Note: the PDK is modified. The flow below ran on ASAP7 with modified .lib files, in which the cells' delays, pin capacitances and power were randomly rescaled. The results are therefore not those of the original ASAP7. The other PDK files (.lef, .gds, wire RC) are unchanged.

### config.mk
export PLATFORM = asap7
export DESIGN_NAME = uart_rcv_flat
export DESIGN_NICKNAME = d
export VERILOG_FILES = /design/src/rtl/uart_rcv_if.sv /design/src/rtl/uart_rcv.sv /design/src/flat_wrapper.sv
export SDC_FILE = /design/constraint.sdc
export NUM_CORES = 1
export LEC_CHECK = 0
export BUFFER_PORTS_ARGS = -buffer_cell BUFx3_ASAP7_75t_R
export CAP_MARGIN = 10
export CORE_MARGIN = 1.5
export CORE_UTILIZATION = 55
export CORNER = TC
export CTS_BUF_LIST = BUFx8_ASAP7_75t_R
export DETAILED_ROUTE_END_ITERATION = 10
export PLACE_DENSITY = 0.71
export SYNTH_ARGS = -nofsm -noshare
export SYNTH_HDL_FRONTEND = slang
export SYNTH_SLANG_ARGS = --single-unit
export TC_NLDM_LIB_FILES = /design/modified/asap7sc7p5t_AO_RVT_TT_nldm_211120.lib /design/modified/asap7sc7p5t_INVBUF_RVT_TT_nldm_220122.lib /design/modified/asap7sc7p5t_OA_RVT_TT_nldm_211120.lib /design/modified/asap7sc7p5t_SIMPLE_RVT_TT_nldm_211120.lib /design/modified/asap7sc7p5t_SEQ_RVT_TT_nldm_220123.lib
### constraint.sdc
# times in ps, capacitances in fF
create_clock -name clk -period 660 [get_ports clk]
set_clock_uncertainty 15 [all_clocks]
set_input_delay 132 -clock clk [delete_from_list [all_inputs] [get_ports clk]]
set_output_delay 132 -clock clk [all_outputs]
set_load 5 [all_outputs]
### src/rtl/uart_rcv_if.sv
// UART receiver bundle: serial line in, recovered byte and status strobes out.
interface uart_rcv_if #(
    parameter int DATA_BITS = 8
) ();
    logic                 rx;
    logic [DATA_BITS-1:0] dout;
    logic                 rx_done;
    logic                 rx_err;
    logic                 rx_busy;

    modport slave (
        input  rx,
        output dout, rx_done, rx_err, rx_busy
    );

    modport master (
        output rx,
        input  dout, rx_done, rx_err, rx_busy
    );
endinterface

### src/rtl/uart_rcv.sv
// UART 8N1 receiver: two-flop synchroniser, mid-bit start check,
// centre sampling of data bits, stop-bit check with break hold-off.
module uart_rcv #(
    parameter int CLK_FREQ  = 50_000_000,
    parameter int BAUD      = 9600,
    parameter int DATA_BITS = 8
) (
    input  logic         clk,
    input  logic         rst,
    uart_rcv_if.slave    bus
);
    localparam int CPB  = CLK_FREQ / BAUD;
    localparam int HALF = CPB / 2;
    localparam int CW   = $clog2(CPB);
    localparam int IW   = (DATA_BITS > 1) ? $clog2(DATA_BITS) : 1;

    typedef enum logic [2:0] {
        IDLE, START, DATA, STOP, BRK
    } state_t;

    state_t               state, state_n;
    logic [1:0]           sync;
    logic                 rx_s;
    logic [CW-1:0]        cnt;
    logic [IW-1:0]        idx;
    logic [DATA_BITS-1:0] shift, shift_n;
    logic [DATA_BITS-1:0] dout;
    logic                 done, err;
    logic                 cnt_half, cnt_last, idx_last;
    logic                 shift_en, done_set, err_set, busy;

    assign rx_s     = sync[1];
    assign cnt_half = (cnt == CW'(HALF - 1));
    assign cnt_last = (cnt == CW'(CPB - 1));
    assign idx_last = (idx == IW'(DATA_BITS - 1));

    // Idle-high reset value keeps the line from looking like a start edge
    always_ff @(posedge clk or negedge rst) begin
        if (!rst) sync <= 2'b11;
        else      sync <= {sync[0], bus.rx};
    end

    always_ff @(posedge clk or negedge rst) begin
        if (!rst) state <= IDLE;
        else      state <= state_n;
    end

    always_comb begin
        state_n = state;
        unique case (state)
            IDLE:  if (!rx_s) state_n = START;
            START: if (cnt_half) state_n = rx_s ? IDLE : DATA;
            DATA:  if (cnt_last && idx_last) state_n = STOP;
            STOP:  if (cnt_last) state_n = rx_s ? IDLE : BRK;
            BRK:   if (rx_s) state_n = IDLE;
            default: state_n = IDLE;
        endcase
    end

    always_comb begin
        busy     = (state != IDLE);
        shift_en = (state == DATA) && cnt_last;
        done_set = (state == STOP) && cnt_last && rx_s;
        err_set  = (state == STOP) && cnt_last && !rx_s;
        shift_n  = shift >> 1;
        shift_n[DATA_BITS-1] = rx_s;
    end

    always_ff @(posedge clk or negedge rst) begin
        if (!rst) begin
            cnt   <= '0;
            idx   <= '0;
            shift <= '0;
            dout  <= '0;
            done  <= 1'b0;
            err   <= 1'b0;
        end else begin
            if (state_n != state || shift_en)
                cnt <= '0;
            else if (state != IDLE && state != BRK)
                cnt <= cnt + 1'b1;
            if (state == START)
                idx <= '0;
            else if (shift_en && !idx_last)
                idx <= idx + 1'b1;
            if (shift_en)
                shift <= shift_n;
            if (done_set)
                dout <= shift;
            done <= done_set;
            err  <= err_set;
        end
    end

    assign bus.dout    = dout;
    assign bus.rx_done = done;
    assign bus.rx_err  = err;
    assign bus.rx_busy = busy;
endmodule

### src/flat_wrapper.sv
// flat-port wrapper written by rule: the top's interface ports become plain ports
module uart_rcv_flat 
#(
    parameter int CLK_FREQ  = 50_000_000,
    parameter int BAUD      = 9600,
    parameter int DATA_BITS = 8
)
  (clk, rst, bus_rx, bus_dout, bus_rx_done, bus_rx_err, bus_rx_busy);
  uart_rcv_if #(.DATA_BITS(DATA_BITS)) bus_i ();
  input  logic clk;
  input  logic rst;
  input wire logic [$bits(bus_i.rx)-1:0] bus_rx;
  output wire logic [$bits(bus_i.dout)-1:0] bus_dout;
  output wire logic [$bits(bus_i.rx_done)-1:0] bus_rx_done;
  output wire logic [$bits(bus_i.rx_err)-1:0] bus_rx_err;
  output wire logic [$bits(bus_i.rx_busy)-1:0] bus_rx_busy;
  assign bus_i.rx = bus_rx;
  assign bus_dout = bus_i.dout;
  assign bus_rx_done = bus_i.rx_done;
  assign bus_rx_err = bus_i.rx_err;
  assign bus_rx_busy = bus_i.rx_busy;
  uart_rcv #(.CLK_FREQ(CLK_FREQ), .BAUD(BAUD), .DATA_BITS(DATA_BITS)) u_core (.clk(clk), .rst(rst), .bus(bus_i));
endmodule
### asap7_excerpts/config.mk
# From asap7/config.mk (excerpt)
# A value set with ?= is a default, which the design's own settings replace.
export DONT_USE_CELLS          = *x1p*_ASAP7* *xp*_ASAP7*
export DONT_USE_CELLS          += SDF* ICG*
export IO_PLACER_H             ?= M4
export IO_PLACER_V             ?= M5
export MIN_ROUTING_LAYER       ?= M2
export MIN_CLK_ROUTING_LAYER   ?= M4
export MAX_ROUTING_LAYER       ?= M7
### asap7_excerpts/tech.lef
# From asap7/lef/asap7_tech_1x_201209.lef (excerpt)
LAYER M2
  TYPE ROUTING ;
  DIRECTION HORIZONTAL ;
  WIDTH 0.018 ;
  PITCH 0.045 0.036 ;
END M2
LAYER M3
  TYPE ROUTING ;
  DIRECTION VERTICAL ;
  PITCH 0.036 ;
  WIDTH 0.018 ;
END M3
LAYER M4
  TYPE ROUTING ;
  DIRECTION HORIZONTAL ;
  PITCH 0.048 ;
  WIDTH 0.024 ;
END M4
LAYER M5
  TYPE ROUTING ;
  DIRECTION VERTICAL ;
  PITCH 0.048 ;
  WIDTH 0.024 ;
END M5
LAYER M6
  TYPE ROUTING ;
  DIRECTION HORIZONTAL ;
  PITCH 0.064 ;
  WIDTH 0.032 ;
END M6
LAYER M7
  TYPE ROUTING ;
  DIRECTION VERTICAL ;
  PITCH 0.064 ;
  WIDTH 0.032 ;
  TYPE ROUTING ;
  DIRECTION VERTICAL ;
END M7
# From asap7/lef/asap7sc7p5t_28_R_1x_220121a.lef (excerpt)
SITE asap7sc7p5t
  CLASS CORE ;
  SIZE 0.054 BY 0.270 ;
END asap7sc7p5t
### asap7_excerpts/setRC.tcl
# From asap7/setRC.tcl (excerpt)
# kohm/um and fF/um, for estimates until the routed wires are extracted.
set_layer_rc -layer M2 -resistance 4.62311E-02 -capacitance 1.84542E-01
set_layer_rc -layer M3 -resistance 3.63251E-02 -capacitance 1.53955E-01
set_layer_rc -layer M4 -resistance 2.03083E-02 -capacitance 1.89434E-01
set_layer_rc -layer M5 -resistance 1.93005E-02 -capacitance 1.71593E-01
set_layer_rc -layer M6 -resistance 1.18619E-02 -capacitance 1.76146E-01
set_layer_rc -layer M7 -resistance 1.25311E-02 -capacitance 1.47030E-01
set_wire_rc -signal -resistance 3.23151E-02 -capacitance 1.73323E-01
set_wire_rc -clock -resistance 5.13971E-02 -capacitance 1.44549E-01
### asap7_excerpts/modified/cells.lib
/* modified .lib: these are not the original PDK's values */
/* An excerpt, not the whole library; the values are the modified ones that the flow read. It holds,
   for a selection of cell families, the type with the most instances after synthesis of the first
   run. Some cells of the worst setup path after synthesis of the first run are included. Delay
   tables are given for some arcs of that path, cut to the rows and columns near its slews and
   loads. Of an arc's conditions, only those that set its delay on the path are kept. Further tables
   are examples, with their first few index points only. Units and nominal conditions, the same in
   each file, are given once. Other cells, attributes and tables are omitted. */
/* /design/modified/asap7sc7p5t_AO_RVT_TT_nldm_211120.lib (modified) */
library (asap7sc7p5t_AO_RVT_TT_nldm_211120) {
  delay_model : table_lookup;
  capacitive_load_unit (1,ff);
  leakage_power_unit : "1pW";
  time_unit : "1ps";
  voltage_unit : "1V";
  nom_voltage : 0.7;
  lu_table_template (delay_template_7x7_x1) {
    variable_1 : input_net_transition;
    variable_2 : total_output_net_capacitance;
  }
  cell (AOI21x1_ASAP7_75t_R) {
    area : 0.11664;
    leakage_power () {
      value : 63.4795;
    }
    pin (Y) {
      direction : output;
      function : "(!A1 * !B) + (!A2 * !B)";
      timing () {
        related_pin : "A1";
        timing_sense : negative_unate;
        timing_type : combinational;
        cell_rise (delay_template_7x7_x1) {
          index_1 ("5, 10, 20");
          index_2 ("0.36, 0.72");
          values ( \
            "12.5827, 14.9358", \
            "14.5033, 16.8341", \
            "17.369, 20.1749" \
          );
        }
      }
    }
    pin (A1) {
      direction : input;
      capacitance : 1.06802;
    }
    pin (A2) {
      direction : input;
      capacitance : 0.924757;
    }
    pin (B) {
      direction : input;
      capacitance : 1.089;
    }
  }
}
/* /design/modified/asap7sc7p5t_INVBUF_RVT_TT_nldm_220122.lib (modified) */
library (asap7sc7p5t_INVBUF_RVT_TT_nldm_211120) {
  lu_table_template (delay_template_7x7_x1) {
    variable_1 : input_net_transition;
    variable_2 : total_output_net_capacitance;
  }
  cell (BUFx2_ASAP7_75t_R) {
    area : 0.0729;
    leakage_power () {
      value : 96.8625;
    }
    pin (Y) {
      direction : output;
      function : "A";
      timing () {
        related_pin : "A";
        timing_sense : positive_unate;
        timing_type : combinational;
        cell_rise (delay_template_7x7_x1) {
          index_1 ("5, 10, 20");
          index_2 ("1.44, 2.88, 5.76");
          values ( \
            "20.0527, 23.9788, 31.0536", \
            "22.1577, 26.0013, 33.2057", \
            "25.983, 29.8525, 36.8961" \
          );
        }
      }
    }
    pin (A) {
      direction : input;
      capacitance : 0.502222;
    }
  }
  cell (INVx1_ASAP7_75t_R) {
    area : 0.04374;
    leakage_power () {
      value : 39.9039;
    }
    pin (Y) {
      direction : output;
      function : "!A";
      timing () {
        related_pin : "A";
        timing_sense : negative_unate;
        timing_type : combinational;
        cell_rise (delay_template_7x7_x1) {
          index_1 ("5, 10, 20");
          index_2 ("0.72, 1.44");
          values ( \
            "8.9793, 12.7936", \
            "11.3092, 15.1007", \
            "15.0712, 19.8492" \
          );
        }
      }
    }
    pin (A) {
      direction : input;
      capacitance : 0.855501;
    }
  }
}
/* /design/modified/asap7sc7p5t_OA_RVT_TT_nldm_211120.lib (modified) */
library (asap7sc7p5t_OA_RVT_TT_nldm_211120) {
  lu_table_template (delay_template_7x7_x1) {
    variable_1 : input_net_transition;
    variable_2 : total_output_net_capacitance;
  }
  cell (OA21x2_ASAP7_75t_R) {
    area : 0.10206;
    leakage_power () {
      value : 142.258;
    }
    pin (Y) {
      direction : output;
      function : "(A1 * B) + (A2 * B)";
      timing () {
        related_pin : "A1";
        timing_sense : positive_unate;
        timing_type : combinational;
        cell_rise (delay_template_7x7_x1) {
          index_1 ("5, 10, 20");
          index_2 ("1.44, 2.88");
          values ( \
            "18.7211, 21.9943", \
            "20.0709, 23.3419", \
            "23.009, 26.2303" \
          );
        }
      }
    }
    pin (A1) {
      direction : input;
      capacitance : 0.560231;
    }
    pin (A2) {
      direction : input;
      capacitance : 0.59074;
    }
    pin (B) {
      direction : input;
      capacitance : 0.578381;
    }
  }
}
/* /design/modified/asap7sc7p5t_SIMPLE_RVT_TT_nldm_211120.lib (modified) */
library (asap7sc7p5t_SIMPLE_RVT_TT_nldm_211120) {
  lu_table_template (delay_template_7x7_x1) {
    variable_1 : input_net_transition;
    variable_2 : total_output_net_capacitance;
  }
  power_lut_template (power_template_7x7_x1) {
    variable_1 : input_transition_time;
    variable_2 : total_output_net_capacitance;
  }
  cell (AND2x2_ASAP7_75t_R) {
    area : 0.08748;
    leakage_power () {
      value : 85.378;
    }
    pin (Y) {
      direction : output;
      function : "(A * B)";
    }
    pin (A) {
      direction : input;
      capacitance : 0.526825;
    }
    pin (B) {
      direction : input;
      capacitance : 0.573691;
    }
  }
  cell (AND4x2_ASAP7_75t_R) {
    area : 0.11664;
    pin (Y) {
      direction : output;
      function : "(A * B * C * D)";
      timing () {
        related_pin : "D";
        timing_sense : positive_unate;
        timing_type : combinational;
        cell_rise (delay_template_7x7_x1) {
          index_1 ("20, 40");
          index_2 ("1.44, 2.88");
          values ( \
            "46.8197, 52.6019", \
            "50.1704, 55.9549" \
          );
        }
      }
    }
    pin (A) {
      direction : input;
      capacitance : 0.647571;
    }
    pin (B) {
      direction : input;
      capacitance : 0.600759;
    }
    pin (C) {
      direction : input;
      capacitance : 0.598064;
    }
    pin (D) {
      direction : input;
      capacitance : 0.616739;
    }
  }
  cell (NAND2x1_ASAP7_75t_R) {
    area : 0.08748;
    leakage_power () {
      value : 39.2313;
    }
    pin (Y) {
      direction : output;
      function : "(!A) + (!B)";
      timing () {
        related_pin : "A";
        timing_sense : negative_unate;
        timing_type : combinational;
        cell_rise (delay_template_7x7_x1) {
          index_1 ("5, 10");
          index_2 ("0.72, 1.44");
          values ( \
            "13.594, 17.4771", \
            "15.8412, 19.8517" \
          );
        }
      }
      internal_power () {
        related_pin : "B";
        rise_power (power_template_7x7_x1) {
          index_1 ("5, 10");
          index_2 ("0.72, 1.44");
          values ( \
            "0.279209, 0.290316", \
            "0.268224, 0.276926" \
          );
        }
      }
    }
    pin (A) {
      direction : input;
      capacitance : 1.0991;
    }
    pin (B) {
      direction : input;
      capacitance : 1.09927;
    }
  }
  cell (NOR3x1_ASAP7_75t_R) {
    area : 0.16038;
    leakage_power () {
      value : 37.4744;
    }
    pin (Y) {
      direction : output;
      function : "(!A * !B * !C)";
      timing () {
        related_pin : "A";
        timing_sense : negative_unate;
        timing_type : combinational;
        cell_rise (delay_template_7x7_x1) {
          index_1 ("5, 10");
          index_2 ("0.72, 1.44");
          values ( \
            "9.34662, 12.3941", \
            "10.7203, 13.8523" \
          );
        }
      }
    }
    pin (A) {
      direction : input;
      capacitance : 1.52637;
    }
    pin (B) {
      direction : input;
      capacitance : 1.48272;
    }
    pin (C) {
      direction : input;
      capacitance : 1.43283;
    }
  }
  cell (OR2x2_ASAP7_75t_R) {
    area : 0.08748;
    pin (Y) {
      direction : output;
      function : "(A) + (B)";
      timing () {
        related_pin : "B";
        timing_sense : positive_unate;
        timing_type : combinational;
        cell_fall (delay_template_7x7_x1) {
          index_1 ("10, 20, 40");
          index_2 ("1.44, 2.88");
          values ( \
            "36.63, 41.8342", \
            "41.529, 46.7341", \
            "50.5645, 55.8477" \
          );
        }
      }
    }
    pin (A) {
      direction : input;
      capacitance : 0.506717;
    }
    pin (B) {
      direction : input;
      capacitance : 0.520764;
    }
  }
  cell (OR3x1_ASAP7_75t_R) {
    area : 0.08748;
    leakage_power () {
      value : 36.551;
    }
    pin (Y) {
      direction : output;
      function : "(A) + (B) + (C)";
      timing () {
        related_pin : "B";
        timing_sense : positive_unate;
        timing_type : combinational;
        cell_fall (delay_template_7x7_x1) {
          index_1 ("10, 20, 40");
          index_2 ("2.88, 5.76");
          values ( \
            "57.9029, 73.5481", \
            "61.5412, 77.1888", \
            "68.4917, 84.1902" \
          );
        }
      }
      timing () {
        related_pin : "C";
        timing_sense : positive_unate;
        timing_type : combinational;
        cell_fall (delay_template_7x7_x1) {
          index_1 ("20, 40, 80, 160");
          index_2 ("0.72, 1.44, 2.88, 5.76");
          values ( \
            "47.367, 52.8265, 61.8334, 77.4834", \
            "52.9726, 58.486, 67.5552, 83.161", \
            "60.9991, 66.7467, 76.1309, 92.0079", \
            "72.8796, 79.0245, 88.927, 105.391" \
          );
        }
      }
      internal_power () {
        related_pin : "C";
        rise_power (power_template_7x7_x1) {
          index_1 ("5, 10, 20");
          index_2 ("0.72, 1.44");
          values ( \
            "0.115918, 0.120768", \
            "0.111644, 0.116404", \
            "0.107196, 0.110917" \
          );
        }
      }
    }
    pin (A) {
      direction : input;
      capacitance : 0.591509;
    }
    pin (B) {
      direction : input;
      capacitance : 0.553062;
    }
    pin (C) {
      direction : input;
      capacitance : 0.553348;
    }
  }
  cell (OR4x1_ASAP7_75t_R) {
    area : 0.10206;
    pin (Y) {
      direction : output;
      function : "(A) + (B) + (C) + (D)";
      timing () {
        related_pin : "B";
        timing_sense : positive_unate;
        timing_type : combinational;
        cell_fall (delay_template_7x7_x1) {
          index_1 ("40, 80");
          index_2 ("0.72, 1.44, 2.88");
          values ( \
            "64.1089, 70.2713, 80.3563", \
            "75.0726, 81.5658, 91.9442" \
          );
        }
      }
    }
    pin (A) {
      direction : input;
      capacitance : 0.596175;
    }
    pin (B) {
      direction : input;
      capacitance : 0.551855;
    }
    pin (C) {
      direction : input;
      capacitance : 0.547777;
    }
    pin (D) {
      direction : input;
      capacitance : 0.567232;
    }
  }
  cell (TIEHIx1_ASAP7_75t_R) {
    area : 0.04374;
    leakage_power () {
      value : 0.324428;
    }
    pin (H) {
      direction : output;
      function : "1";
    }
  }
  cell (XNOR2x1_ASAP7_75t_R) {
    area : 0.17496;
    pin (Y) {
      direction : output;
      function : "(A * B) + (!A * !B)";
      timing () {
        related_pin : "B";
        timing_sense : negative_unate;
        timing_type : combinational;
        when : "!A";
        cell_rise (delay_template_7x7_x1) {
          index_1 ("10, 20, 40");
          index_2 ("0.72, 1.44");
          values ( \
            "17.8293, 22.3639", \
            "21.6585, 26.503", \
            "27.1957, 32.9496" \
          );
        }
      }
    }
    pin (A) {
      direction : input;
      capacitance : 1.45878;
    }
    pin (B) {
      direction : input;
      capacitance : 1.4557;
    }
  }
  cell (XNOR2x2_ASAP7_75t_R) {
    area : 0.16038;
    leakage_power () {
      value : 85.1533;
    }
    pin (Y) {
      direction : output;
      function : "(A * B) + (!A * !B)";
    }
    pin (A) {
      direction : input;
      capacitance : 0.933749;
    }
    pin (B) {
      direction : input;
      capacitance : 0.902734;
    }
  }
}
/* /design/modified/asap7sc7p5t_SEQ_RVT_TT_nldm_220123.lib (modified) */
library (asap7sc7p5t_SEQ_RVT_TT_nldm_220123) {
  lu_table_template (delay_template_7x7) {
    variable_1 : input_net_transition;
    variable_2 : total_output_net_capacitance;
  }
  power_lut_template (passive_power_template_7x1) {
    variable_1 : input_transition_time;
  }
  cell (DFFASRHQNx1_ASAP7_75t_R) {
    area : 0.37908;
    leakage_power () {
      value : 144.278;
    }
    pin (QN) {
      direction : output;
      function : "IQN";
      timing () {
        related_pin : "CLK";
        timing_sense : non_unate;
        timing_type : rising_edge;
        cell_fall (delay_template_7x7) {
          index_1 ("5, 10, 20");
          index_2 ("1.44, 2.88, 5.76");
          values ( \
            "79.6422, 92.0861, 110.484", \
            "82.0053, 94.4552, 112.853", \
            "86.6072, 99.0595, 117.461" \
          );
        }
      }
    }
    pin (CLK) {
      direction : input;
      capacitance : 0.629543;
      internal_power () {
        when : "(!D * !RESETN * !SETN * !QN)";
        rise_power (passive_power_template_7x1) {
          index_1 ("5, 10, 20");
          values ( \
            "0.317747, 0.314289, 0.308481" \
          );
        }
      }
    }
    pin (D) {
      direction : input;
      capacitance : 0.763883;
    }
    pin (RESETN) {
      direction : input;
      capacitance : 1.00611;
    }
    pin (SETN) {
      direction : input;
      capacitance : 1.46805;
    }
    ff (IQN,IQNN) {
      clear : "!SETN";
      clocked_on : "CLK";
      next_state : "!D";
      preset : "!RESETN";
    }
  }
}
# results with the modified .lib
* Word level (Yosys, flattened, before mapping)
Index checks and enable logic that the tools add are counted.
** Storage, ports and cells
- Flip-flop bits (word level) :: 39
- Input bits :: 3
- Word-level logic and storage cells :: 45
** Operators by class
- $add $sub $neg :: 2
- Equality and inequality tests :: 9
- Muxes and demuxes :: 12
- Reductions and logical operators :: 14
** Operators by type and width (count)
- 2-to-1 mux 13 bit :: 2
- 2-to-1 mux 3 bit :: 8
- one-hot mux 3 bit (5 select lines) :: 1
- adder 13 x 1 -> 13 bit, second input constant :: 1
- equality test 13 x 12 -> 1 bit, second input constant :: 1
- equality test 13 bit, second input constant :: 1
- logical AND 1 bit :: 7
- equality test 3 x 2 -> 1 bit, second input constant :: 2
- equality test 3 bit, second input constant :: 2
- nonzero test 2 bit :: 2
- adder 3 x 1 -> 3 bit, second input constant :: 1
- equality test 3 x 1 -> 1 bit, second input constant :: 1
- logical NOT 3 bit :: 1
- inequality test 3 bit :: 1
- inequality test 3 bit, second input constant :: 1
- nonzero test 3 bit :: 1
- logical NOT 1 bit :: 2
- 2-to-1 mux 2 bit :: 1
- logical OR 1 bit :: 1

* Longest topological paths before layout
Gate-level depths: netlist of the first run.
- Word-level depth :: 7
- Depth in mapped cells :: 8
- Mapped depth without buffers :: 6

* Worst setup path after synthesis of the first run
OpenSTA, ideal clock, no wires.
- Kind :: register to register
- Start :: reg u_core.cnt[3]
- End :: reg u_core.cnt[12]
- Arrival :: 426.2 ps
- Required time :: 609.8 ps
- Setup slack :: 183.5 ps
- Cell stages (with the launch flop) :: 7
- Clock period less this slack :: 476.5 ps
- Path through :: DFFASRHQNx1 OR4x1 OR3x1 OR3x1 OR2x2 XNOR2x1 AND4x2
** Between the ends
- Word-level cells in the longest chain between the ends :: 7
** Ends and longest elaborated chain
- from (decl) :: RTL line uart_rcv.sv:24 : logic [CW-1:0] cnt;
- from (signal assigned) :: RTL line uart_rcv.sv:81 : cnt <= cnt + 1'b1;
- equality test 13 bit :: RTL line uart_rcv.sv:34 : assign cnt_last = (cnt == CW'(CPB - 1));
- logical AND 1 bit :: RTL line uart_rcv.sv:53 : DATA: if (cnt_last && idx_last) state_n = STOP;
- 2-to-1 mux 3 bit :: RTL line uart_rcv.sv:53
- one-hot mux 3 bit (5 select lines) :: RTL line uart_rcv.sv:50 : unique case (state)
- inequality test 3 bit :: RTL line uart_rcv.sv:78 : if (state_n != state || shift_en)
- logical OR 1 bit :: RTL line uart_rcv.sv:78
- 2-to-1 mux 13 bit or nonzero test 2 bit (tied branches)
Several ways; a longest one is shown, not always the timed one. The select of a mux whose other input is x is not followed.
A chain may end at the register's enable or synchronous reset.

* Worst setup path after layout of the first run
- Start :: reg u_core.cnt[7]
- End :: reg u_core.idx[2]
** Between the ends
- Word-level cells in the longest chain between the ends :: 4
** Ends and longest elaborated chain
- equality test 13 bit :: RTL line uart_rcv.sv:34
- logical AND 1 bit :: RTL line uart_rcv.sv:62 : shift_en = (state == DATA) && cnt_last;
- logical AND 1 bit :: RTL line uart_rcv.sv:84 : else if (shift_en && !idx_last)
- nonzero test 2 bit (no line)
- to (signal assigned) :: RTL line uart_rcv.sv:85 : idx <= idx + 1'b1;
- to (decl) :: RTL line uart_rcv.sv:25 : logic [IW-1:0] idx;
No other way between the ends.

* Use of the excerpt's cells after synthesis of the first run
** Cells by type
- DFFASRHQNx1 :: count 39, area of all instances 14.784 um2
- INVx1 :: count 26, area of all instances 1.137 um2
- NAND2x1 :: count 16, area of all instances 1.400 um2
- OR3x1 :: count 14, area of all instances 1.225 um2
- OA21x2 :: count 10, area of all instances 1.021 um2
- AND2x2 :: count 10, area of all instances 0.875 um2
- AOI21x1 :: count 8, area of all instances 0.933 um2
- AND4x2 :: count 6, area of all instances 0.700 um2
- OR4x1 :: count 6, area of all instances 0.612 um2
- XNOR2x2 :: count 4, area of all instances 0.642 um2
- OR2x2 :: count 4, area of all instances 0.350 um2
- BUFx2 :: count 4, area of all instances 0.292 um2
- NOR3x1 :: count 2, area of all instances 0.321 um2
- XNOR2x1 :: count 1, area of all instances 0.175 um2
- TIEHIx1 :: count 1, area of all instances 0.044 um2
- types not in the excerpt (17) :: count 34, area of all instances 4.301 um2
- total :: count 185, area of all instances 28.810 um2

* Slew, load and delay along the worst setup path after synthesis of the first run
OpenSTA, ideal clock, no wires.
** Launch
- Kind :: register to register
- Launch clock arrival :: 0.0 ps
** Arc by arc
- DFFASRHQNx1 :: arc CLK to QN, edges rise to fall, input transition 0.0 ps, fanout 5, load 3.78 fF, cell delay 95.4 ps, output arrival 95.4 ps
- OR4x1 :: arc B to Y, edges fall to fall, input transition 60.1 ps, fanout 3, load 1.63 fF, cell delay 77.3 ps, output arrival 172.7 ps
- OR3x1 :: arc B to Y, edges fall to fall, input transition 32.3 ps, fanout 4, load 2.91 fF, cell delay 66.0 ps, output arrival 238.7 ps
- OR3x1 :: arc C to Y, edges fall to fall, input transition 40.4 ps, fanout 3, load 2.62 fF, cell delay 66.0 ps, output arrival 304.6 ps
- OR2x2 :: arc B to Y, edges fall to fall, input transition 38.8 ps, fanout 2, load 2.45 fF, cell delay 53.7 ps, output arrival 358.4 ps
- XNOR2x1 :: arc B to Y, edges fall to rise, input transition 23.7 ps, fanout 1, load 0.62 fF, cell delay 22.0 ps, output arrival 380.3 ps
- AND4x2 :: arc D to Y, edges rise to rise, input transition 30.8 ps, fanout 1, load 0.76 fF, cell delay 45.9 ps, output arrival 426.2 ps
** At the end point
- Arrival :: 426.2 ps
- Required time :: 609.8 ps
- Setup slack :: 183.5 ps

# results with the modified .lib
==> flow_summary.yaml, run 1 <==
synth:
  yosysTopAreaCell: "DFFASRHQNx1"
  synth_seq_cells: 39
  synth_seq_area_share_pct: 51.3
  yosys_warnings: 1
  ys_types: 32
  syn_inst: 185
  synth_top_area_share_pct: 51.3
  syn_area_um2: 28.8
  synthTopCellsByArea: "DFFASRHQNx1 51%, NAND2x1 4.9%, OR3x1 4.3%, INVx1 3.9%, OA21x2 3.5%"
  syn_area_per_cell_um2: 0.156
drt:
  avgRoutedWirePerCell_um: 1.66
  drt-total-wl_um: 477
  firstDrtPassIters: 4
  vias: 1819
  via_per_inst: 6.32
  drt-initial-drc-count: 57
  drtAntennaViolNets: 0
  drc: 0
clock_tree:
  hold_buffers: 0
  htree_levels: 2
  clkTransAtPathRegs_ps: 21
  cts_setup_buffers: 0
  numCtsBuffers: 5
  cts_tree: "done"
  ctsResizeCount: 0
  clkSinkCount: 39
  root_buffer: "BUFx8"
  clk_latency_ps: 57
  clock_path_buffers: 2
finish:
  postLayoutCoreUtil_pct: 66.1
  syn2layout_area_growth_pct: 15.7
  fillers: 283
  finalNetCount: 239
  antenna_cells: 0
  layout-drive-gt1-share_pct: 28.4
floorplan:
  num_rows: 26
  dieArea_um2: 105
  coreArea_um2: 50.4
  start_util_pct: 57.1
  die_h_um: 10.2
  pin_count: 14
  dieWidth_um: 10.2
critical_path:
  worst_path_largest_cell_delay_ps: 108
  crit_top_cell: "OR4x1"
  slowest_stage: "OR4x1"
  crit_fanout: 11
  cp_data_required_time_ps: 674
  crit_type: "reg -> reg"
  cp-start-kind: "flop"
  reg2reg_from: "u_core.cnt[7]$_DFFE_PN0P_"
  critPathLaunch: "u_core.cnt[7]$_DFFE_PN0P_"
  cp_cell_sequence: "INVx1 -> OR4x1 -> OR4x1 -> OR2x2 -> OR3x1 -> AOI21x1"
  worst_path_dominant_cell_family: "simple AND/OR/NAND/NOR gates"
  critPathCaptureType: "flop"
  critPathArrivalTime_ps: 548
  path_buf_inv: 1
grt:
  grt_pass1_wl_um: 789
  grt_pass1_vias: 1718
  grt_max_degree: 40
  grt_use_total_pct: 5.94
  overflow: 0
sta:
  period_needed_ps: 534
  timing.final.crit_share_pct: 80.9
  slew_viol_final: 0
  hold_viol_final: 0
  timing.hold.ws_ps: 54.1
  finalSetupViolations: 0
  rsz0062_at_grt: "no"
  tightest_slew_ps: 183
  setup_tns_ps: 0
  fmax_ghz: 1.87
  relSlewSlack_pct: 43.0
placed_design:
  hpwl_um: 341
  routabilityCongestion: 0.520
  port-buffer-count: 13
job:
  max_cap_violations: 0
pwr:
  power_leakage_uw: 0.0150
  finalPower_uw: 102
  p_per_area_nw_per_um2: 3070
  vdd_ir_drop_max_mv: 1.10
hold_path:
  hold_class: "in -> reg"
  hp-start: "bus_rx"
status:
  status: "finished, final reports clean"
cell usage in the layout (no fill, tap or decap):
cell and n:
OR5x1 1, OR4x1 6, AND2x2 10, AOI21x1 8
TIEHIx1 39, INVx1 26, BUFx3 13, OA22x2 1
BUFx8 5, AND5x1 3, OR2x2 4, AND5x2 2
AO21x1 3, NOR3x1 2, XOR2x2 1, NAND2x1 16
AND3x1 5, AO222x2 1, NOR2x1 1, AND4x2 6
AND3x2 2, OAI21x1 5, OR3x1 14, OA211x2 3
OA21x2 10, XNOR2x1 1, AO211x2 1, INVx2 4
DFFASRHQNx1 39, XNOR2x2 4
through the flow:
stage	area (µm²)	std cells	worst slack, ps
2_1_floorplan	30.5	223	184
3_5_place_dp	32.3	281	131
4_1_cts	33.3	288	127
3_3_place_gp	32.3	281	138
5_1_grt	33.3	288	116
6_report	33.3	288	126
Yosys cell counts, drive strengths merged:
cell / count
AO222: 1
AND5: 5
BUF: 7
NOR2: 1
AO21: 3
OA21: 10
OR3: 14
OA211: 3
OR2: 4
DFFASRHQN: 39
AOI21: 8
INV: 28
TIEHI: 1
XOR2: 1
NAND2: 16
AND2: 10
AND4: 6
OAI21: 5
AO211: 1
OR5: 1
AND3: 7
NOR3: 2
OR4: 6
OA22: 1
XNOR2: 5
report_power, final:
group / internal (µW) / switching [µW]
logic: 0.220 / 4.09
clock network: 21.8 / 28.1
registers: 47.8 / 0.170
total: 69.8 / 32.4
kinds of logic (layout without fill, tap and decap cells):
family	after synthesis	in the layout	synth area share, %
AND/OR/NAND/NOR	72	72	25.2
flip-flops	39	39	51.3
buffers and inverters	35	48	7.09
AO/OA/AOI/OAI	32	32	12.9
XOR/XNOR	6	6	3.39
other	1	39	0.152
routing by layer:
metal  GRT usage, %  vias to the layer above  wire [µm]
M7                0                        -          0
M6                0                        0          0
M5             1.28                        0          6
M4             2.03                       13         34
M3             12.9                       97        259
M2             12.5                     1026        176
M1                -                      683          -
sequential cells by signal (all words and copies together), names as in the netlist:
register,count
u_core.state,3
u_core.bus.dout,8
u_core.bus.rx_done,1
u_core.shift,8
u_core.bus.rx_err,1
u_core.cnt,13
u_core.sync,2
u_core.idx,3
final cells by class:
class                           count  area [µm²]  area share (%)
Multi-Input combinational cell    110        11.9            35.8
Timing Repair Buffer               13        1.14            3.41
Inverter                           28        1.25            3.76
Sequential cell                    39        14.8            44.4
Tie cell                           39        1.71            5.12
Clock inverter                      2       0.117           0.350
Tap cell                           52        1.52            4.55
Clock buffer                        5       0.875            2.62
final timing paths:
path,end,slack [ps],depth (start not counted)
setup / recovery,u_core.idx[2]$_DFFE_PN0P_,126,6
hold / removal,u_core.sync[0]$_DFF_PN1_,54,1
setup reg to reg,u_core.idx[2]$_DFFE_PN0P_,126,6
hold reg to reg,u_core.sync[1]$_DFF_PN1_,55,1
max in group asynchronous,u_core.sync[0]$_DFF_PN1_,454,1
min in group asynchronous,u_core.bus.dout[0]$_DFFE_PN0P_,72,1
Note: power is estimated with default switching activity, not from simulation.
==> run 2, diff against run 1 <==
--- a/config.mk
+++ b/config.mk
@@ -12,7 +12,7 @@
 export CORNER = TC
 export CTS_BUF_LIST = BUFx8_ASAP7_75t_R
 export DETAILED_ROUTE_END_ITERATION = 10
-export PLACE_DENSITY = 0.71
+export PLACE_DENSITY = 0.74
 export SYNTH_ARGS = -nofsm -noshare
 export SYNTH_HDL_FRONTEND = slang
 export SYNTH_SLANG_ARGS = --single-unit
==> constraint.sdc (replaced) <==
# times in ps, capacitances in fF
create_clock -name clk -period 453 [get_ports clk]
set_clock_uncertainty 15 [all_clocks]
set_input_delay 90.6 -clock clk [delete_from_list [all_inputs] [get_ports clk]]
set_output_delay 90.6 -clock clk [all_outputs]
set_load 5 [all_outputs]
# results with the modified .lib
==> flow_summary.yaml, run 2 (synthesized netlist as in run 1, its figures left out) <==
drt:
  via_per_inst: 6.22
  avgRoutedWirePerCell_um: 1.57
  firstDrtPassIters: 4
  wl_m2_um: 176
  drt-total-wl_um: 488
  dr_wl_m4_um: 44
  route.m3.wl_um: 257
  drt-initial-drc-count: 82
  vias: 1933
  drtAntennaViolNets: 0
  drc: 0
grt:
  m3_usage_pct: 12.9
  grt_pass1_vias: 1768
  grt_max_degree: 22
  grt_pass1_wl_um: 792
  grtUsagem2_pct: 12.7
  grt-busiest-layer: "M3"
  use_m4_pct: 2.23
  overflow: 0
  grt_use_total_pct: 6.07
sta:
  tightest_slew_ps: 95.4
  timing.hold.ws_ps: 11.3
  timing.final.crit_share_pct: 97.6
  rsz0062_at_grt: "no"
  hold_viol_final: 0
  period_needed_ps: 442
  finalSetupViolations: 0
  relSlewSlack_pct: 70.2
  slew_viol_final: 0
  fmax_ghz: 2.26
floorplan:
  dieArea_um2: 105
  pin_count: 14
  die_h_um: 10.2
  coreArea_um2: 50.4
  dieWidth_um: 10.2
  num_rows: 26
  start_util_pct: 57.1
finish:
  multi_input_area_um2: 12.1
  largest-register: "u_core.cnt"
  instances_no_fill: 311
  finalNetCount: 261
  layout-drive-gt1-share_pct: 34.7
  final_cell_mix: "39 x DFFASRHQNx1, 39 x TIEHIx1, 32 x BUFx3"
  seqCellArea_um2: 14.8
  largest_reg_flops: 13
  syn2layout_area_growth_pct: 23.1
  final_area_um2: 35.5
  antenna_cells: 0
  fillers: 252
  reg.largest.list: "u_core.cnt: 13 flops, u_core.bus.dout: 8 flops, u_core.shift: 8 flops"
placed_design:
  routabilityCongestion: 0.523
  place_area_um2: 34.2
  port-buffer-count: 13
  hpwl_um: 357
  dp_cells: 302
critical_path:
  cp_data_required_time_ps: 491
  cp-start-kind: "flop"
  r2r_setup_slack_ps: 11
  critPathArrivalTime_ps: 480
  reg2reg_from: "u_core.cnt[8]$_DFFE_PN0P_"
  critPathLaunch: "u_core.cnt[8]$_DFFE_PN0P_"
  worstRegToRegCells: 6
  critPathCaptureType: "flop"
  endpoint: "u_core.cnt[10]$_DFFE_PN0P_"
  crit_fanout: 7
  reg2reg_to: "u_core.cnt[10]$_DFFE_PN0P_"
  crit_type: "reg -> reg"
clock_tree:
  htree_levels: 2
  clkTransAtPathRegs_ps: 22
  clkSinkCount: 39
  cts_tree: "done"
  clk_latency_ps: 58
  root_buffer: "BUFx8"
  numCtsBuffers: 5
  hold_buffers: 0
  clock_path_buffers: 2
  cts_setup_buffers: 0
job:
  max_cap_violations: 0
status:
  status: "finished, final reports clean"
pwr:
  vdd_ir_drop_max_mv: 1.26
  power_leakage_uw: 0.0185
  p_per_area_nw_per_um2: 4330
hold_path:
  hold_class: "in -> async"
-- run 2: worst min-delay path by stage --
stage	from	to	slack [ps]
2_1_floorplan	rst	u_core.sync[0]$_DFF_PN1_	39
3_3_place_gp	u_core.sync[0]$_DFF_PN1_	u_core.sync[1]$_DFF_PN1_	57
3_5_place_dp	u_core.sync[0]$_DFF_PN1_	u_core.sync[1]$_DFF_PN1_	57
4_1_cts	bus_rx	u_core.sync[0]$_DFF_PN1_	12
5_1_grt	bus_rx	u_core.sync[0]$_DFF_PN1_	9
6_report	rst	u_core.bus.dout[1]$_DFFE_PN0P_	11
-- run 2: layout make-up --
| cell class | instances | share of cell area [%] |
|---|---|---|
| clock buffer | 5 | 2.47 |
| clock inverter | 3 | 0.534 |
| inverter | 28 | 3.53 |
| multi-input combinational | 111 | 34.0 |
| sequential | 39 | 41.7 |
| tap | 52 | 4.27 |
| tie | 39 | 4.81 |
| timing repair buffer | 34 | 8.71 |
-- run 2: through the flow --
stage	power, µW	worst slack (ps)	util, %	TNS, ps
after floorplan	75.4	-22.3	-	-22.3
after global placement	78.5	17.5	67.9	0
after detailed placement	78.5	14.1	67.9	0
after CTS	154	11.7	70.0	0
after global routing	157	3.02	70.4	0
final	153	10.8	70.4	0
-- run 2: what timing repair did --
action / in CTS / in global routing
hold endpoints to repair: 0 / 0
setup endpoints to repair: 0 / 3
resized for setup: 0 / 1
-- run 2: worst max-delay path: stages, from the launching register on --
cell         delay (ps)
DFFASRHQNx1          97
INVx1                18
OR4x1                67
OR4x1                78
OR5x1                75
OA211x2              50
AND5x2               36
-- run 2: metal layers --
layer,part of all wire (%),vias to the layer above
M5,1.8,0
M4,9.0,19
M7,0,-
M1,-,732
M6,0,0
M2,36,1064
M3,53,118
-- run 2: power breakdown --
part | leakage [µW] | switching [µW] | internal, µW
Clock | 0.000987 | 44.4 | 32.6
Sequential | 0.00288 | 0.230 | 69.6
Combinational | 0.0147 | 6.07 | 0.457
==> run 3, diff against run 2 <==
--- a/config.mk
+++ b/config.mk
@@ -6,11 +6,11 @@
 export NUM_CORES = 1
 export LEC_CHECK = 0
 export BUFFER_PORTS_ARGS = -buffer_cell BUFx3_ASAP7_75t_R
-export CAP_MARGIN = 10
+export CAP_MARGIN = 25
 export CORE_MARGIN = 1.5
 export CORE_UTILIZATION = 55
 export CORNER = TC
-export CTS_BUF_LIST = BUFx8_ASAP7_75t_R
+export CTS_BUF_LIST = BUFx2_ASAP7_75t_R
 export DETAILED_ROUTE_END_ITERATION = 10
 export PLACE_DENSITY = 0.74
 export SYNTH_ARGS = -nofsm -noshare
# results with the modified .lib
==> flow_summary.yaml, run 3 (synthesized netlist as in run 1, its figures left out) <==
status:
  status: "finished, final reports clean"
grt:
  grt_pass1_wl_um: 791
  grt_use_total_pct: 6.02
  grt_max_degree: 22
  grt_pass1_vias: 1772
  overflow: 0
drt:
  wl_m2_um: 177
  dr_wl_m4_um: 44
  drtAntennaViolNets: 0
  route.m3.wl_um: 259
  drt-total-wl_um: 490
  drt-initial-drc-count: 58
  firstDrtPassIters: 4
  drc: 0
  avgRoutedWirePerCell_um: 1.56
  via_per_inst: 6.32
  vias: 1983
floorplan:
  pin_count: 14
  dieArea_um2: 105
  coreArea_um2: 50.4
  start_util_pct: 57.1
  num_rows: 26
  dieWidth_um: 10.2
  die_h_um: 10.2
critical_path:
  crit_top_cell: "OR4x1"
  crit_fanout: 3
  critPathArrivalTime_ps: 470
  cp-start-kind: "flop"
  critPathCaptureType: "flop"
  worst_path_dominant_cell_family: "simple AND/OR/NAND/NOR gates"
  slowest_stage: "DFFASRHQNx1"
  worst_path_largest_cell_delay_ps: 108
  cp_data_required_time_ps: 480
  cp_cell_sequence: "INVx1 -> OR4x1 -> OR4x1 -> OR2x2 -> OR3x1 -> AOI21x1"
  path_buf_inv: 1
  crit_type: "reg -> reg"
clock_tree:
  htree_levels: 2
  clk_latency_ps: 68
  clkTransAtPathRegs_ps: 55
  root_buffer: "BUFx2"
  cts_tree: "done"
  clock_path_buffers: 2
  clkSinkCount: 39
  numCtsBuffers: 5
finish:
  largest-register: "u_core.cnt"
  syn2layout_area_growth_pct: 22.2
  largest_reg_flops: 13
  postLayoutCoreUtil_pct: 69.8
  layout-drive-gt1-share_pct: 35.5
  final_cell_mix: "39 x DFFASRHQNx1, 39 x TIEHIx1, 33 x BUFx3"
  fillers: 258
  reg.largest.list: "u_core.cnt: 13 flops, u_core.bus.dout: 8 flops, u_core.shift: 8 flops"
  antenna_cells: 0
  final_area_um2: 35.2
  finalNetCount: 264
placed_design:
  place_area_um2: 34.2
  hpwl_um: 357
  port-buffer-count: 13
  dp_slack_ps: 14.1
  routabilityCongestion: 0.523
pwr:
  power_leakage_uw: 0.0182
  finalPower_uw: 130
  p_per_area_nw_per_um2: 3710
  vdd_ir_drop_max_mv: 0.989
sta:
  finalSetupViolations: 0
  tightest_slew_ps: 96.4
  fin_ws_ps: 9.92
  timing.final.crit_share_pct: 97.8
  period_needed_ps: 443
  relSlewSlack_pct: 69.9
  setup_tns_ps: 0
  fmax_ghz: 2.26
  slew_viol_final: 0
  hold_viol_final: 0
  rsz0062_at_grt: "no"
hold_path:
  hold_class: "in -> async"
job:
  max_cap_violations: 0
[run 3: cell count changes in the layout (fill, tap and decap cells not counted)]
cell	before	now
BUFx2	0	7
BUFx3	32	33
BUFx8	5	0
[run 3: power by group]
group | switching (µW) | leakage, µW | internal, µW
logic | 6.13 | 0.0149 | 0.632
registers | 0.231 | 0.00288 | 69.0
clock network | 43.0 | 0.000382 | 11.4
total | 49.3 | 0.0182 | 81.1
[run 3: layout make-up]
class / count / area (µm²) / area share (%)
Sequential cell: 39 / 14.8 / 42.0
Tap cell: 52 / 1.52 / 4.31
Inverter: 28 / 1.25 / 3.56
Clock buffer: 5 / 0.365 / 1.04
Multi-Input combinational cell: 111 / 12.1 / 34.3
Tie cell: 39 / 1.71 / 4.85
Clock inverter: 3 / 0.190 / 0.539
Timing Repair Buffer: 37 / 3.32 / 9.44
[run 3: worst reg2reg max path: stages (launching register included)]
cell	delay [ps]
DFFASRHQNx1	108
INVx1	18
OR4x1	67
OR4x1	78
OR2x2	51
OR3x1	55
AOI21x1	26
[run 3: final timing paths]
path / depth (start not counted) / startpoint / slack (ps) / end
setup / recovery: 6 / u_core.cnt[8]$_DFFE_PN0P_ / 10 / u_core.idx[2]$_DFFE_PN0P_
hold / removal: 2 / rst / 10 / u_core.bus.dout[1]$_DFFE_PN0P_
setup reg to reg: 6 / u_core.cnt[8]$_DFFE_PN0P_ / 10 / u_core.idx[2]$_DFFE_PN0P_
hold reg to reg: 1 / u_core.sync[0]$_DFF_PN1_ / 55 / u_core.sync[1]$_DFF_PN1_
max in group asynchronous: 3 / rst / 300 / u_core.bus.dout[5]$_DFFE_PN0P_
min in group clk: 2 / bus_rx / 11 / u_core.sync[0]$_DFF_PN1_
[run 3: timing repair]
action | CTS | global route
hold buffers | 2 | 0
setup buffers | 0 | 1
endpoints found under the setup margin | 0 | 4
gates resized for setup | 0 | 1
endpoints found under the hold margin | 17 | 0
[run 3: metal layers]
metal  GRT usage (%)  part of all wire [%]
M3              12.9                    53
M7                 0                     0
M2              12.8                    36
M4              2.11                   9.0
M6                 0                     0
M5              1.36                   1.6
[run 3: metrics by stage]
step           std cells  hold slack [ps]
5_1_grt              314             6.10
3_5_place_dp         302             57.1
4_1_cts              312             8.86
3_3_place_gp         302             57.4
2_1_floorplan        223             39.1
6_report             314             9.63
